[config.mk]
export PLATFORM = ihp-sg13g2
export DESIGN_NAME = interleaver_2_param
export DESIGN_NICKNAME = d
export VERILOG_FILES = /design/src/rtl/interleaver_2_param.sv
export SDC_FILE = /design/constraint.sdc
export NUM_CORES = 1
export LEC_CHECK = 0
export ABC_AREA = 1
export BUFFER_PORTS_ARGS = -buffer_cell sg13g2_buf_2
export CAP_MARGIN = 15
export CORE_MARGIN = 20
export CORE_UTILIZATION = 40
export DETAILED_ROUTE_END_ITERATION = 7
export SYNTH_ARGS = -nofsm -noshare
export SYNTH_HDL_FRONTEND = slang
export SYNTH_SLANG_ARGS = --single-unit
[constraint.sdc]
create_clock -name clk -period 2.6 [get_ports clk]
set_clock_uncertainty 0.05 [all_clocks]
set_input_delay 0.26 -clock clk [delete_from_list [all_inputs] [get_ports clk]]
set_output_delay 0.26 -clock clk [all_outputs]
set_load 0.005 [all_outputs]
[src/rtl/interleaver_2_param.sv]
// Second-permutation stage of the OFDM transmit interleaver: rotates each
// s-bit group by (column mod s), bit-serial in and out through two group buffers.
module interleaver_2_param #(
  parameter int           NUM_COLS       = 16,
  parameter int           COL_MULT       = 3,
  parameter int           MAX_S          = 3,
  parameter logic [1:0]   RESET_MAP_TYPE = 2'b11
) (
  input  logic       clk,
  input  logic       rst,
  input  logic       din,
  input  logic       din_vld,
  output logic       din_rdy,
  input  logic       din_sig_flag,
  input  logic [1:0] din_map_type,
  output logic       dout,
  output logic       dout_vld,
  input  logic       dout_rdy,
  output logic [1:0] dout_map_type,
  output logic       dout_sym_last
);

  localparam int CW = (NUM_COLS > 1) ? $clog2(NUM_COLS) : 1;
  localparam int KW = $clog2(COL_MULT * 6 + 1);
  localparam int SW = $clog2(MAX_S + 1);

  function automatic logic [2:0] nbpsc_of(input logic sig, input logic [1:0] mt);
    logic [2:0] nb;
    nb = 3'd1;
    if (!sig) begin
      case (mt)
        2'b00:   nb = 3'd1;
        2'b01:   nb = 3'd2;
        2'b10:   nb = 3'd4;
        default: nb = 3'd6;
      endcase
    end
    return nb;
  endfunction

  function automatic logic [SW-1:0] s_of(input logic [2:0] nb);
    logic [SW-1:0] s;
    case (nb)
      3'd4:    s = SW'(2);
      3'd6:    s = SW'(3);
      default: s = SW'(1);
    endcase
    return s;
  endfunction

  // Input-side counters and latched symbol context
  logic [SW-1:0] m_reg;
  logic [KW-1:0] k_reg;
  logic [CW-1:0] c_reg;
  logic [SW-1:0] r_reg;
  logic          sig_reg;
  logic [1:0]    map_reg;
  logic          wr_ptr_reg;

  // Output-side state
  logic          rd_ptr_reg;
  logic [SW-1:0] j_reg;

  // Per-buffer views gathered from the generate block
  logic [1:0]       full_v;
  logic [1:0]       last_v;
  logic [MAX_S-1:0] bits_v [2];
  logic [SW-1:0]    s_v    [2];
  logic [SW-1:0]    r_v    [2];
  logic [1:0]       map_v  [2];

  logic          sym_start;
  logic          cur_sig;
  logic [1:0]    cur_map;
  logic [2:0]    nb_cur;
  logic [SW-1:0] s_cur;
  logic [KW-1:0] l_cur;
  logic          in_fire;
  logic          grp_done;
  logic          col_done;
  logic          sym_done;

  logic [SW-1:0] rd_s;
  logic [SW:0]   sel_sum;
  logic [SW-1:0] sel;
  logic          out_fire;
  logic          out_grp_done;

  // The first bit of a symbol takes its context straight from the inputs
  assign sym_start = (m_reg == '0) && (k_reg == '0) && (c_reg == '0);
  assign cur_sig   = sym_start ? din_sig_flag : sig_reg;
  assign cur_map   = sym_start ? din_map_type : map_reg;
  assign nb_cur    = nbpsc_of(cur_sig, cur_map);
  assign s_cur     = s_of(nb_cur);
  assign l_cur     = KW'(COL_MULT) * KW'(nb_cur);

  assign din_rdy   = !full_v[wr_ptr_reg];
  assign in_fire   = din_vld && din_rdy;
  assign grp_done  = (m_reg == s_cur - SW'(1));
  assign col_done  = (k_reg == l_cur - KW'(1));
  assign sym_done  = col_done && (c_reg == CW'(NUM_COLS - 1));

  always_comb begin
    rd_s    = s_v[rd_ptr_reg];
    sel_sum = {1'b0, j_reg} + {1'b0, r_v[rd_ptr_reg]};
    if (sel_sum >= {1'b0, rd_s})
      sel_sum = sel_sum - {1'b0, rd_s};
    sel = sel_sum[SW-1:0];
  end

  assign dout_vld      = full_v[rd_ptr_reg];
  assign out_fire      = dout_vld && dout_rdy;
  assign out_grp_done  = (j_reg == rd_s - SW'(1));
  assign dout          = dout_vld && bits_v[rd_ptr_reg][sel];
  assign dout_map_type = map_v[rd_ptr_reg];
  assign dout_sym_last = dout_vld && last_v[rd_ptr_reg] && out_grp_done;

  always_ff @(posedge clk) begin
    if (rst) begin
      m_reg      <= '0;
      k_reg      <= '0;
      c_reg      <= '0;
      r_reg      <= '0;
      sig_reg    <= 1'b0;
      map_reg    <= RESET_MAP_TYPE;
      wr_ptr_reg <= 1'b0;
    end else if (in_fire) begin
      if (sym_start) begin
        sig_reg <= din_sig_flag;
        map_reg <= din_map_type;
      end
      m_reg <= grp_done ? '0 : m_reg + SW'(1);
      k_reg <= col_done ? '0 : k_reg + KW'(1);
      // r tracks c mod s so no divider is needed
      if (col_done) begin
        if (sym_done) begin
          c_reg <= '0;
          r_reg <= '0;
        end else begin
          c_reg <= c_reg + CW'(1);
          r_reg <= (r_reg == s_cur - SW'(1)) ? '0 : r_reg + SW'(1);
        end
      end
      if (grp_done)
        wr_ptr_reg <= ~wr_ptr_reg;
    end
  end

  always_ff @(posedge clk) begin
    if (rst) begin
      rd_ptr_reg <= 1'b0;
      j_reg      <= '0;
    end else if (out_fire) begin
      if (out_grp_done) begin
        j_reg      <= '0;
        rd_ptr_reg <= ~rd_ptr_reg;
      end else begin
        j_reg <= j_reg + SW'(1);
      end
    end
  end

  genvar gi;
  generate
    for (gi = 0; gi < 2; gi++) begin : g_buf
      logic             full_reg;
      logic             last_reg;
      logic [MAX_S-1:0] bits_reg;
      logic [SW-1:0]    s_reg;
      logic [SW-1:0]    r_tag_reg;
      logic [1:0]       map_tag_reg;
      logic             fill;
      logic             free;

      assign fill = in_fire && (wr_ptr_reg == 1'(gi));
      assign free = out_fire && out_grp_done && (rd_ptr_reg == 1'(gi));

      always_ff @(posedge clk) begin
        if (rst) begin
          full_reg    <= 1'b0;
          last_reg    <= 1'b0;
          bits_reg    <= '0;
          s_reg       <= SW'(1);
          r_tag_reg   <= '0;
          map_tag_reg <= RESET_MAP_TYPE;
        end else begin
          if (fill) begin
            bits_reg[m_reg] <= din;
            if (grp_done) begin
              full_reg    <= 1'b1;
              last_reg    <= sym_done;
              s_reg       <= s_cur;
              r_tag_reg   <= r_reg;
              map_tag_reg <= cur_map;
            end
          end
          if (free)
            full_reg <= 1'b0;
        end
      end

      assign full_v[gi] = full_reg;
      assign last_v[gi] = last_reg;
      assign bits_v[gi] = bits_reg;
      assign s_v[gi]    = s_reg;
      assign r_v[gi]    = r_tag_reg;
      assign map_v[gi]  = map_tag_reg;
    end
  endgenerate

endmodule

[ihp-sg13g2_excerpts/config.mk]
# Excerpt of ihp-sg13g2/config.mk
# A value set with ?= is a default, which the design's own settings replace.
export DONT_USE_CELLS += \
sg13g2_lgcp_1 \
sg13g2_sighold \
sg13g2_slgcp_1 \
sg13g2_dfrbp_2
export MIN_ROUTING_LAYER    ?= Metal2
export MAX_ROUTING_LAYER    ?= Metal5
[ihp-sg13g2_excerpts/tech.lef]
# Excerpt of ihp-sg13g2/lef/sg13g2_tech.lef
LAYER Metal2
  TYPE ROUTING ;
  DIRECTION VERTICAL ;
  PITCH 0.48 ;
  WIDTH 0.20 ;
END Metal2
LAYER Metal3
  TYPE ROUTING ;
  DIRECTION HORIZONTAL ;
  PITCH 0.42 ;
  WIDTH 0.20 ;
END Metal3
LAYER Metal4
  TYPE ROUTING ;
  DIRECTION VERTICAL ;
  PITCH 0.48 ;
  WIDTH 0.20 ;
END Metal4
LAYER Metal5
  TYPE ROUTING ;
  DIRECTION HORIZONTAL ;
  PITCH 0.42 ;
  WIDTH 0.20 ;
END Metal5
# Excerpt of ihp-sg13g2/lef/sg13g2_stdcell.lef
SITE CoreSite
  CLASS CORE ;
  SIZE 0.48 BY 3.78 ;
END CoreSite
[ihp-sg13g2_excerpts/setRC.tcl]
# Excerpt of ihp-sg13g2/setRC.tcl
# Resistance in kohm and capacitance in pF, per um of wire. Final timing uses extracted values instead.
set_layer_rc -layer Metal2 -resistance 2.53519E-03 -capacitance 1.69121E-04
set_layer_rc -layer Metal3 -resistance 1.54329E-03 -capacitance 1.82832E-04
set_layer_rc -layer Metal4 -resistance 6.31424E-04 -capacitance 1.66454E-04
set_layer_rc -layer Metal5 -resistance 6.84051E-04 -capacitance 8.57431E-05
set_wire_rc -signal -resistance 2.07259E-03 -capacitance 1.73072E-04
set_wire_rc -clock -resistance 2.48603E-03 -capacitance 1.44812E-04
[ihp-sg13g2_excerpts/cells.lib]
/* Parts of the Liberty data used for synthesis and timing (excerpt, values as in the source).
   Cells: for some kinds of gate, the type with the most total area after synthesis (run 1). Some
   cells of the worst setup path after synthesis (run 1) are included. Delay tables are given for
   some arcs of that path. Where several tables fit an arc's edges, the slowest sets its delay;
   tables that set no delay on this path are left out. Further tables are examples, with their first
   few index points only. Everything else is left out. */
/* ihp-sg13g2/lib/sg13g2_stdcell_typ_1p20V_25C.lib */
library (sg13g2_stdcell_typ_1p20V_25C) {
  delay_model : table_lookup;
  capacitive_load_unit (1,pf);
  leakage_power_unit : "1pW";
  time_unit : "1ns";
  voltage_unit : "1V";
  input_threshold_pct_fall : 50;
  input_threshold_pct_rise : 50;
  nom_temperature : 25;
  nom_voltage : 1.2;
  output_threshold_pct_fall : 50;
  output_threshold_pct_rise : 50;
  slew_lower_threshold_pct_fall : 20;
  slew_lower_threshold_pct_rise : 20;
  slew_upper_threshold_pct_fall : 80;
  slew_upper_threshold_pct_rise : 80;
  operating_conditions (sg13g2_stdcell_typ_1p20V_25C) {
    process : 1;
    temperature : 25;
    voltage : 1.2;
  }
  lu_table_template (TIMING_DELAY_7x7ds1) {
    variable_1 : input_net_transition;
    variable_2 : total_output_net_capacitance;
  }
  power_lut_template (passive_POWER_7x1ds1) {
    variable_1 : input_transition_time;
  }
  cell (sg13g2_a21oi_1) {
    area : 9.072;
    cell_leakage_power : 114.477;
    pin (Y) {
      direction : "output";
      function : "!((A1*A2)+B1)";
      max_capacitance : 0.3;
    }
    pin (A1) {
      direction : "input";
      capacitance : 0.00301392;
    }
    pin (A2) {
      direction : "input";
      capacitance : 0.00304949;
    }
    pin (B1) {
      direction : "input";
      capacitance : 0.00287829;
    }
  }
  cell (sg13g2_dfrbpq_1) {
    area : 48.9888;
    cell_leakage_power : 510.516;
    pin (Q) {
      direction : "output";
      function : "IQ";
      max_capacitance : 0.3;
    }
    pin (CLK) {
      direction : "input";
      capacitance : 0.00276968;
      internal_power () {
        rise_power (passive_POWER_7x1ds1) {
          index_1 ("0.0186, 0.0966");
          values ( \
            "0.0110468, 0.0106605" \
          );
        }
      }
    }
    pin (D) {
      direction : "input";
      capacitance : 0.00141962;
    }
    pin (RESET_B) {
      direction : "input";
      capacitance : 0.00508666;
    }
    ff (IQ,IQN) {
      clear : "RESET_B'";
      clocked_on : "CLK";
      next_state : "D";
    }
  }
  cell (sg13g2_nand2_1) {
    area : 7.2576;
    cell_leakage_power : 81.2456;
    pin (Y) {
      direction : "output";
      function : "!(A*B)";
      max_capacitance : 0.3;
    }
    pin (A) {
      direction : "input";
      capacitance : 0.00288593;
    }
    pin (B) {
      direction : "input";
      capacitance : 0.00297812;
    }
  }
  cell (sg13g2_nor2b_1) {
    area : 9.072;
    pin (Y) {
      direction : "output";
      function : "!(A+!B_N)";
      max_capacitance : 0.3;
      timing () {
        related_pin : "A";
        timing_sense : negative_unate;
        timing_type : combinational;
        cell_fall (TIMING_DELAY_7x7ds1) {
          index_1 ("0.0186, 0.0966, 0.174, 0.3294, 0.6408, 1.263, 2.5074");
          index_2 ("0.001, 0.0234, 0.039, 0.0648, 0.108, 0.18, 0.3");
          values ( \
            "0.0218649, 0.0737125, 0.108211, 0.165156, 0.260477, 0.419347, 0.684112", \
            "0.0430792, 0.119788, 0.157283, 0.215415, 0.310776, 0.469645, 0.734273", \
            "0.0544813, 0.15415, 0.198173, 0.261727, 0.359744, 0.518857, 0.783385", \
            "0.0687593, 0.205549, 0.262289, 0.339516, 0.449647, 0.615229, 0.880707", \
            "0.0872191, 0.280762, 0.358065, 0.460062, 0.597672, 0.79008, 1.07372", \
            "0.108967, 0.384378, 0.495463, 0.635317, 0.822715, 1.06855, 1.40809", \
            "0.130693, 0.515384, 0.677396, 0.882971, 1.1426, 1.48354, 1.92662" \
          );
        }
      }
    }
    pin (A) {
      direction : "input";
      capacitance : 0.00292348;
    }
    pin (B_N) {
      direction : "input";
      capacitance : 0.00226593;
    }
  }
  cell (sg13g2_xnor2_1) {
    area : 14.5152;
    pin (Y) {
      direction : "output";
      function : "!(A^B)";
      max_capacitance : 0.3;
      timing () {
        related_pin : "B";
        timing_sense : positive_unate;
        timing_type : combinational;
        when : "A";
        cell_fall (TIMING_DELAY_7x7ds1) {
          index_1 ("0.0186, 0.0966, 0.174, 0.3294, 0.6408, 1.263, 2.5074");
          index_2 ("0.001, 0.0234, 0.039, 0.0648, 0.108, 0.18, 0.3");
          values ( \
            "0.0719399, 0.16319, 0.226812, 0.332832, 0.510714, 0.807499, 1.30246", \
            "0.103958, 0.197621, 0.261463, 0.36738, 0.544958, 0.841922, 1.3369", \
            "0.124748, 0.219568, 0.283388, 0.389361, 0.566959, 0.863857, 1.35867", \
            "0.154555, 0.252014, 0.315671, 0.421833, 0.598694, 0.895938, 1.39053", \
            "0.19492, 0.296388, 0.360298, 0.466335, 0.643191, 0.939194, 1.43381", \
            "0.244924, 0.354675, 0.419307, 0.524735, 0.701758, 0.997893, 1.49123", \
            "0.304219, 0.432399, 0.497355, 0.60497, 0.782212, 1.07803, 1.5721" \
          );
        }
      }
    }
    pin (A) {
      direction : "input";
      capacitance : 0.00562179;
    }
    pin (B) {
      direction : "input";
      capacitance : 0.00508831;
    }
  }
}
; After elaboration in Yosys (flattened, before gate mapping)
; Cells that the tools add are included.
[totals]
wordCells = 113
in_bits = 8
output_inout_bits = 6
register_bits = 42
[op_classes]
mux = 36
bitwise = 3
addsub = 10
n_eq_ne = 9
multipliers = 1
reduce_logical = 26
magnitude_cmp = 7
[ops]
columns = cell, count
row1 = $mux 2, 15
row2 = $logic_and 1x1->1, 14
row3 = $mux 3, 4
row4 = $reduce_and 2->1, 5
row5 = $mux 1, 9
row6 = $pmux 3 s3, 1
row7 = $add 2x1->2 const B, 3
row8 = $bwmux 3, 2
row9 = $eq 2x2->1, 3
row10 = $eq 3x3->1 const B, 2
row11 = $lt 2x3->1 const B, 2
row12 = $add 5x1->5 const B, 1
row13 = $eq 5x5->1, 1
row14 = $logic_not 5->1, 1
row15 = $mul 2x3->5 const A, 1
row16 = $mux 5, 1
row17 = $sub 5x1->5 const B, 1
row18 = $add 4x1->4 const B, 1
row19 = $eq 4x4->1 const B, 1
row20 = $logic_not 2->1, 2
row21 = $logic_not 4->1, 1
row22 = $lt 1x2->1 const B, 2
row23 = $mux 4, 1
row24 = $pmux 2 s2, 1
row25 = 14 further kinds, 17

; Depth between registers and ports, before layout
; Gate-level depths: netlist (run 1).
[logic_depth]
depth_word = 13
depth_mapped = 17
depth_no_buf = 17

; Least setup slack after synthesis (run 1)
; No wires, ideal clock.
[synth_path]
path_kind = reg2out
startpoint = reg rd_ptr_reg
endpoint = out dout
path_stages_with_launch = 17
t_arrival_ns = 1.254
n_path_buf = 1
path_slack_ns = 1.036
t_required_ns = 2.290
cell_sequence = dfrbpq_1 buf_1 inv_1 nand2_1 nand2_1 nand2_1 nand2_1 xnor2_1 nor2_1 nor2b_1 nand2_1 nand2_1 nand2_1 nand2_1 nor2_1 nand2b_1 a21oi_1
[synth_between]
elab_chain_len = 10
word_cells_on_any_way = 19
cone_classes = add/sub: 2 / order compare: 1 / mux: 14 / bitwise: 1 / reduce/logical: 1
[synth_lines]
columns = item, line
row1 = from (decl), 61  ; logic rd_ptr_reg;
row2 = from (signal assigned), 156  ; rd_ptr_reg <= ~rd_ptr_reg;
row3 = $not 1->2 (not written as such), "104, 105, 114"
row4 = $mux 2 (not written as such) (3 in series), 105  ; sel_sum = {1'b0, j_reg} + {1'b0, r_v[rd_ptr_reg]};
row5 = $add 2x2->3, 105
row6 = $ge 3x2->1 or $sub 2x2->2 (tied branches), "106, 107"
row7 = $mux 2, 106  ; if (sel_sum >= {1'b0, rd_s})
row8 = $bmux 1 s2, 114  ; assign dout = dout_vld && bits_v[rd_ptr_reg][sel];
row9 = $mux 1 (not written as such), 114
row10 = $logic_and 1x1->1 *, 114
row11 = to (decl), 16  ; output logic dout,
; Mark *: on every way between the ends. The rest lies on a longest branch, timed or not. The select of a mux whose other input is x is not followed.

; Worst setup path in the final report (run 1)
; Same ends and word-level chain as after synthesis.

; The excerpt's cells in the synthesized netlist (run 1)
[synth_cell_usage]
columns = lib_cell, count, total_area_um2
row1 = dfrbpq_1, 42, 2057.5
row2 = nand2_1, 66, 479.0
row3 = a21oi_1, 37, 335.7
row4 = xnor2_1, 8, 116.1
row5 = nor2b_1, 5, 45.4
row6 = types not in the excerpt (20), 180, 1476.9
row7 = total, 338, 4510.6

; Worst setup path after synthesis (run 1), arc by arc
; No wires, ideal clock.
[synth_path_start]
path_kind = reg2out
launch_clk_at_ns = 0.0000
[synth_arcs]
columns = lib_cell, pins, edges, in_slew_ns, fanout, load_cap_pF, cell_delay_ns, out_arrival_ns
row1 = dfrbpq_1, CLK -> Q, rise -> rise, 0.0000, 1, 0.0023, 0.1511, 0.1511
row2 = buf_1, A -> X, rise -> rise, 0.0221, 9, 0.0273, 0.1277, 0.2788
row3 = inv_1, A -> Y, rise -> fall, 0.1194, 7, 0.0212, 0.1196, 0.3984
row4 = nand2_1, A -> Y, fall -> rise, 0.0883, 2, 0.0058, 0.0595, 0.4580
row5 = nand2_1, A -> Y, rise -> fall, 0.0474, 1, 0.0028, 0.0469, 0.5048
row6 = nand2_1, A -> Y, fall -> rise, 0.0344, 2, 0.0052, 0.0399, 0.5447
row7 = nand2_1, A -> Y, rise -> fall, 0.0424, 3, 0.0108, 0.0807, 0.6254
row8 = xnor2_1, B -> Y, fall -> fall, 0.0753, 2, 0.0057, 0.1147, 0.7401
row9 = nor2_1, B -> Y, fall -> rise, 0.0591, 2, 0.0059, 0.0778, 0.8179
row10 = nor2b_1, A -> Y, rise -> fall, 0.0738, 3, 0.0085, 0.0602, 0.8780
row11 = nand2_1, A -> Y, fall -> rise, 0.0435, 1, 0.0029, 0.0355, 0.9136
row12 = nand2_1, A -> Y, rise -> fall, 0.0319, 1, 0.0028, 0.0420, 0.9556
row13 = nand2_1, A -> Y, fall -> rise, 0.0314, 2, 0.0058, 0.0408, 0.9964
row14 = nand2_1, A -> Y, rise -> fall, 0.0442, 2, 0.0057, 0.0586, 1.0550
row15 = nor2_1, B -> Y, fall -> rise, 0.0487, 1, 0.0031, 0.0574, 1.1124
row16 = nand2b_1, B -> Y, rise -> fall, 0.0505, 1, 0.0030, 0.0563, 1.1687
row17 = a21oi_1, A2 -> Y, fall -> rise, 0.0358, 1, 0.0050, 0.0848, 1.2536
[synth_path_end]
t_arrival_ns = 1.2536
t_required_ns = 2.2900
path_slack_ns = 1.0364

==> results of run 1 <==
## power breakdown
part	internal, mW	switching [mW]	total (mW)
clock network	0.134	0.148	0.283
registers	1.07	0.0652	1.13
logic	0.346	0.678	1.02
total	1.55	0.891	2.44
## kinds of logic after synthesis
logic type             after synthesis
XOR/XNOR                             8
multiplexers                         1
buffers and inverters               55
AND/OR/NAND/NOR                    161
other                                1
flip-flops                          42
AO/OA/AOI/OAI                       70
## placed cells by master, fill, tap and decap left out, drive strengths merged
cell type	Yosys	routed
nand4	2	2
nor2	35	35
inv	48	54
a21oi	37	37
nor4	1	1
dfrbpq	42	42
nor2b	5	5
nand2b	5	5
buf	7	32
o21ai	33	33
nand2	71	71
xnor2	8	8
nand3	21	21
nand3b	1	1
and3	1	1
nor3	19	19
mux2	1	1
tiehi	1	42
## worst paths after layout
kind              slack, ns  cells past startpoint                     to
setup / recovery       0.43                     15                   dout
hold reg to reg        0.24                      2   g_buf[1].bits_reg[0]
hold / removal         0.21                      2               j_reg[0]
setup reg to reg       0.60                     15  g_buf[0].r_tag_reg[0]
## per-layer routing
| layer | up-vias | part of all wire (%) | wire length (um) |
|---|---|---|---|
| Metal1 | 1225 | - | - |
| Metal4 | 0 | 1.8 | 138 |
| Metal3 | 25 | 43 | 3260 |
| Metal5 | - | 0 | 0 |
| Metal2 | 907 | 55 | 4160 |
## final cells by class
class	count	area, um2	area share, %
inverter	48	269	5.27
sequential	42	2060	40.4
clock inverter	6	32.7	0.641
clock buffer	9	131	2.57
multi-input combinational	240	2110	41.4
timing repair buffer	23	191	3.74
tie	42	305	5.99
## Yosys cell counts
cell,number,share of area (%)
sg13g2_nor2_2,9,2.2
sg13g2_o21ai_1,33,6.6
sg13g2_nor4_1,1,0.24
sg13g2_nand2b_1,5,1.0
sg13g2_inv_1,46,5.6
sg13g2_mux2_1,1,0.40
sg13g2_buf_1,5,0.80
sg13g2_nor2b_1,5,1.0
sg13g2_inv_2,1,0.16
sg13g2_and3_1,1,0.28
sg13g2_nand3_1,21,4.2
sg13g2_nand2_1,66,11
sg13g2_buf_2,1,0.20
sg13g2_nor3_2,1,0.36
sg13g2_nand4_1,2,0.48
sg13g2_tiehi,1,0.16
sg13g2_buf_8,1,0.52
sg13g2_dfrbpq_1,42,46
sg13g2_inv_4,1,0.24
sg13g2_nand2_2,5,1.2
sg13g2_nand3b_1,1,0.28
sg13g2_a21oi_1,37,7.4
sg13g2_nor3_1,18,3.6
sg13g2_xnor2_1,8,2.6
sg13g2_nor2_1,26,4.2
==> impl_metrics.toml, run 1 <==
[sta]
final.hold.worst_slack_ns = 0.212
post-route-period-util_pct = 83.6
setup_viol_count_final = 0
timing_hold_violations_final = 0
drv_fanout = 0
tightestPinTransition_ns = 0.262
grt_setup_unrepaired = "false"
fmax_mhz = 460
timing.final.ws_setup_ns = 0.427
slew_violations = 0
relSlewSlack_pct = 89.5
setup_total_negative_slack_ns = 0
fin_crit_ns = 2.17

[clocking]
clkSlewWorstSetupHoldPaths_ns = 0.04
postCtsHoldBufs = 0
htree_num_levels = 3
cts_tree = "built"
clockBufferDepth = 2
cts_num_sinks = 42
insertion_delay_ns = 0.23
setup_repair_bufs_after_cts = 0
post_cts.resized_instances = 0
cts.root.buffer_cell = "sg13g2_buf_4"
tritoncts.num_buffers = 9

[drt]
drt_first_iter_violations = 149
via_count = 2157
detailed_route_drc_error_count = 0
dr.pass1.iters = 4
route.detailed.wl_per_inst_um = 18.4
drt_wl_total_um = 7560
detail_route.vias_per_cell = 5.26
drt.antenna.violating_nets = 0

[critical_path]
cpPeakStageDelay_ns = 0.22
r2r_start = "m_reg[0]"
startpoint_type = "flip-flop"
timing.critical_path.cells = "buf_1 -> inv_1 -> nand2_1 -> nand2_1 -> nand2_1 -> nand2_1 -> xnor2_1 -> nor2_1 -> nor2b_1 -> inv_1 -> nand3_1 -> nand3_1 -> nand2b_1 -> a21oi_1 -> buf_2"
worst-endpoint-arrival_ns = 1.86
criticalPathCategory = "reg -> out"
cp_num_buf_inv = 4
timing.critical_path.max_delay_family = "simple AND/OR/NAND/NOR gates"
startpoint = "rd_ptr_reg"
max_stage_delay_cell_worst_path = "sg13g2_dfrbpq_1"
cpMostUsedCell = "sg13g2_nand2_1"
worstPathRequired_ns = 2.29
timing.critical_path.to_type = "output pin"
critical_path_peak_fanout = 8

[finish]
drive_above_1_share_pct = 9.51
layout.core_utilization_pct = 47.3
finalInstanceArea_mm2 = 0.00509
max_ffs_per_register = 6
antenna_cells = 0
post_route_non_filler_standard_cell_count = 410
area.growth.synth_to_final_pct = 12.9
n_fill_cell = 660
final_nets = 414

[global_routing]
top_usage_layer = "Metal2"
grt_pass1_vias = 2132
globalRoutemetal3Util_pct = 7.92
largest_net_degree_at_the_start_of_global_routing = 9
number_of_antenna_violations_at_the_first_check_in_global_routing = 0
global_route.usage.metal4_pct = 0
gr-usage-all-layers_pct = 5.08
grt.metal2_usage_pct = 13.0
grt_first_pass_wirelength_um = 12300
globalRouteOverflowTotal = 0

[yosys]
seq_area_frac_synth_pct = 45.6
number_of_different_library_cells_in_the_post_synthesis_netlist = 25
ys_ff_latch = 42
yosys.area_share.simple_pct = 29.7
postSynthCellCount = 338
synth_comb_area_leader = "simple AND/OR/NAND/NOR gates"
synth_warnings = 1
synthesis.area_mm2 = 0.00451
yosys-mux-area-fraction_pct = 0.402
synth-xor-area-share_pct = 2.57
synth_compound_gate_area_share_pct = 14.1
syn_area_per_cell_um2 = 13.3

[place]
placed_standard_cell_area_mm2 = 0.00493
dp_slack_ns = 0.652
io_buffers = 13
dp.final_hpwl_um = 6050
routabilityCongestion = 0.477
dp.cells = 395

[hold_path]
holdCritStartpoint = "rst"
hold_path_class = "in -> reg"

[floorplan]
core.rowCount = 27
num_tap_cells = 0
die_h_um = 146
dieWidth_um = 146
core_area_mm2 = 0.0108
effective_utilization_at_floorplan_pct = 41.9
design.portCount = 14
die_area_mm2 = 0.0214

[job]
cap_viol_max_count = 0

[pwr]
worst_supply_voltage_drop_on_vdd_mv = 3.79
fin_total_pwr_mw = 2.44
p_per_cell_area_mw_per_mm2 = 479
p_leak_nw = 371

[run_status]
run_status = "complete, no violations"
No activity file was read; power rests on OpenSTA's default activity.
==> run 2, diff against run 1 <==
Clock period 2.6 ns to 2 ns, I/O delays scaled along.
==> impl_metrics.toml, run 2 (synthesis results as in run 1) <==
[floorplan]
die_area_mm2 = 0.0214
core_area_mm2 = 0.0108
design.portCount = 14
core.rowCount = 27
die_h_um = 146
effective_utilization_at_floorplan_pct = 41.9
num_tap_cells = 0
dieWidth_um = 146

[sta]
setup_total_negative_slack_ns = 0
setup_viol_count_final = 0
fin_crit_ns = 1.83
relSlewSlack_pct = 89.0
fmax_mhz = 546
timing.final.ws_setup_ns = 0.168
tightestPinTransition_ns = 0.275
drv_fanout = 0
timing_hold_violations_final = 0
post-route-period-util_pct = 91.6
slew_violations = 0
final.hold.worst_slack_ns = 0.137

[clocking]
insertion_delay_ns = 0.23
cts_num_sinks = 42
clkSlewWorstSetupHoldPaths_ns = 0.05
tritoncts.num_buffers = 9
cts.root.buffer_cell = "sg13g2_buf_4"
clockBufferDepth = 2
cts_tree = "built"
htree_num_levels = 3

[drt]
via_count = 2306
dr.pass1.iters = 4
detailed_route_drc_error_count = 0
drt.antenna.violating_nets = 0
drt_first_iter_violations = 136
route.detailed.wl_per_inst_um = 17.9
drt_wl_total_um = 7630
detail_route.vias_per_cell = 5.43

[critical_path]
worstPathRequired_ns = 1.75
timing.critical_path.cells = "inv_2 -> nand2_1 -> nand2_1 -> nand2_1 -> nand2_1 -> xnor2_1 -> nor2_1 -> nor2b_1 -> inv_1 -> nand3_1 -> nand3_1 -> nand2b_1 -> a21oi_1 -> buf_2"
max_stage_delay_cell_worst_path = "sg13g2_dfrbpq_2"
critical_path_peak_fanout = 7
criticalPathCategory = "reg -> out"
startpoint_type = "flip-flop"
r2r_start = "m_reg[1]"
r2r.worst_path.cells = 16
cpMostUsedCell = "sg13g2_nand2_1"
setup.reg_to_reg.worst_slack_ns = 0.19
regToRegEndpoint = "c_reg[1]"
worst-endpoint-arrival_ns = 1.58
timing.critical_path.to_type = "output pin"
cpPeakStageDelay_ns = 0.22

[global_routing]
grt_first_pass_wirelength_um = 12200
largest_net_degree_at_the_start_of_global_routing = 9
grt_pass1_vias = 2223
gr-usage-all-layers_pct = 5.05
globalRouteOverflowTotal = 0
number_of_antenna_violations_at_the_first_check_in_global_routing = 0

[finish]
layout.core_utilization_pct = 48.6
antenna_cells = 0
final_nets = 429
mostFrequentLayoutCells = "65 x sg13g2_nand2_1, 50 x sg13g2_inv_1, 42 x sg13g2_tiehi, 39 x sg13g2_dfrbpq_1, 37 x sg13g2_a21oi_1"
drive_above_1_share_pct = 11.3
area.growth.synth_to_final_pct = 16.2
max_ffs_per_register = 6
n_fill_cell = 675
final_common_cell = "sg13g2_nand2_1"

[run_status]
run_status = "complete, no violations"

[pwr]
fin_total_pwr_mw = 3.31
p_per_cell_area_mw_per_mm2 = 632
worst_supply_voltage_drop_on_vdd_mv = 16.9
p_leak_nw = 358

[hold_path]
hold_path_end = "j_reg[0]"
hold_depth = 2
hold_path_class = "in -> reg"
holdCritStartpoint = "rst"

[job]
cap_viol_max_count = 0

[place]
io_buffers = 13
routabilityCongestion = 0.478
dp_slack_ns = 0.116
dp.final_hpwl_um = 5940
-- run 2: changes by cell type in the layout (fill, tap and decap cells not counted), sizes merged --
| cell | delta |
|---|---|
| buf | +15 |
-- run 2: per-layer routing --
metal   vias up  wire (um)  track usage, %
Metal1     1255          -               -
Metal2     1004       3880            11.9
Metal3       45       3430            8.59
Metal4        2        294          0.0647
Metal5        -         17               0
-- run 2: area by class of cell --
class / instances / area [um2] / share of cell area (%)
tie cells: 42 / 305 / 5.82
flip-flops and latches: 42 / 2060 / 39.4
inverters: 48 / 272 / 5.19
clock buffers: 9 / 131 / 2.49
multi-input cells: 240 / 2120 / 40.4
clock inverters: 6 / 32.7 / 0.623
repair buffers: 38 / 323 / 6.16
-- run 2: what timing repair did --
item / CTS / global route
endpoints found under the setup margin: 0 / 25
gates resized for setup: 0 / 10
setup buffers: 0 / 13
hold buffers: 0 / 0
-- run 2: critical path: cells and delay by family, from the launching register on --
| family | cells | cell delay, ns |
|---|---|---|
| XOR/XNOR | 1 | 0.11 |
| AND/OR/NAND/NOR | 9 | 0.69 |
| AO/OA/AOI/OAI | 1 | 0.08 |
| flip-flops | 1 | 0.22 |
| buffers and inverters | 3 | 0.24 |
-- run 2: worst max-delay path by stage --
| stage | startpoint | end | depth (start not counted) |
|---|---|---|---|
| 3_5_place_dp | m_reg[0] | g_buf[1].r_tag_reg[0] | 14 |
| 4_1_cts | rd_ptr_reg | dout | 14 |
| 3_3_place_gp | m_reg[1] | c_reg[1] | 15 |
| 5_1_grt | k_reg[2] | g_buf[0].map_tag_reg[1] | 14 |
| 6_report | rd_ptr_reg | dout | 14 |
| 2_1_floorplan | m_reg[0] | c_reg[1] | 15 |
-- run 2: per-stage QoR --
stage	cells	area, um2
global placement	397	4950
detailed placement	397	4950
finish	425	5240
CTS	412	5110
floorplan	379	4810
global route	425	5240
-- run 2: where the power goes --
| part | internal [mW] | switching [mW] |
|---|---|---|
| logic | 0.540 | 0.920 |
| clock network | 0.174 | 0.197 |
| registers | 1.39 | 0.0881 |
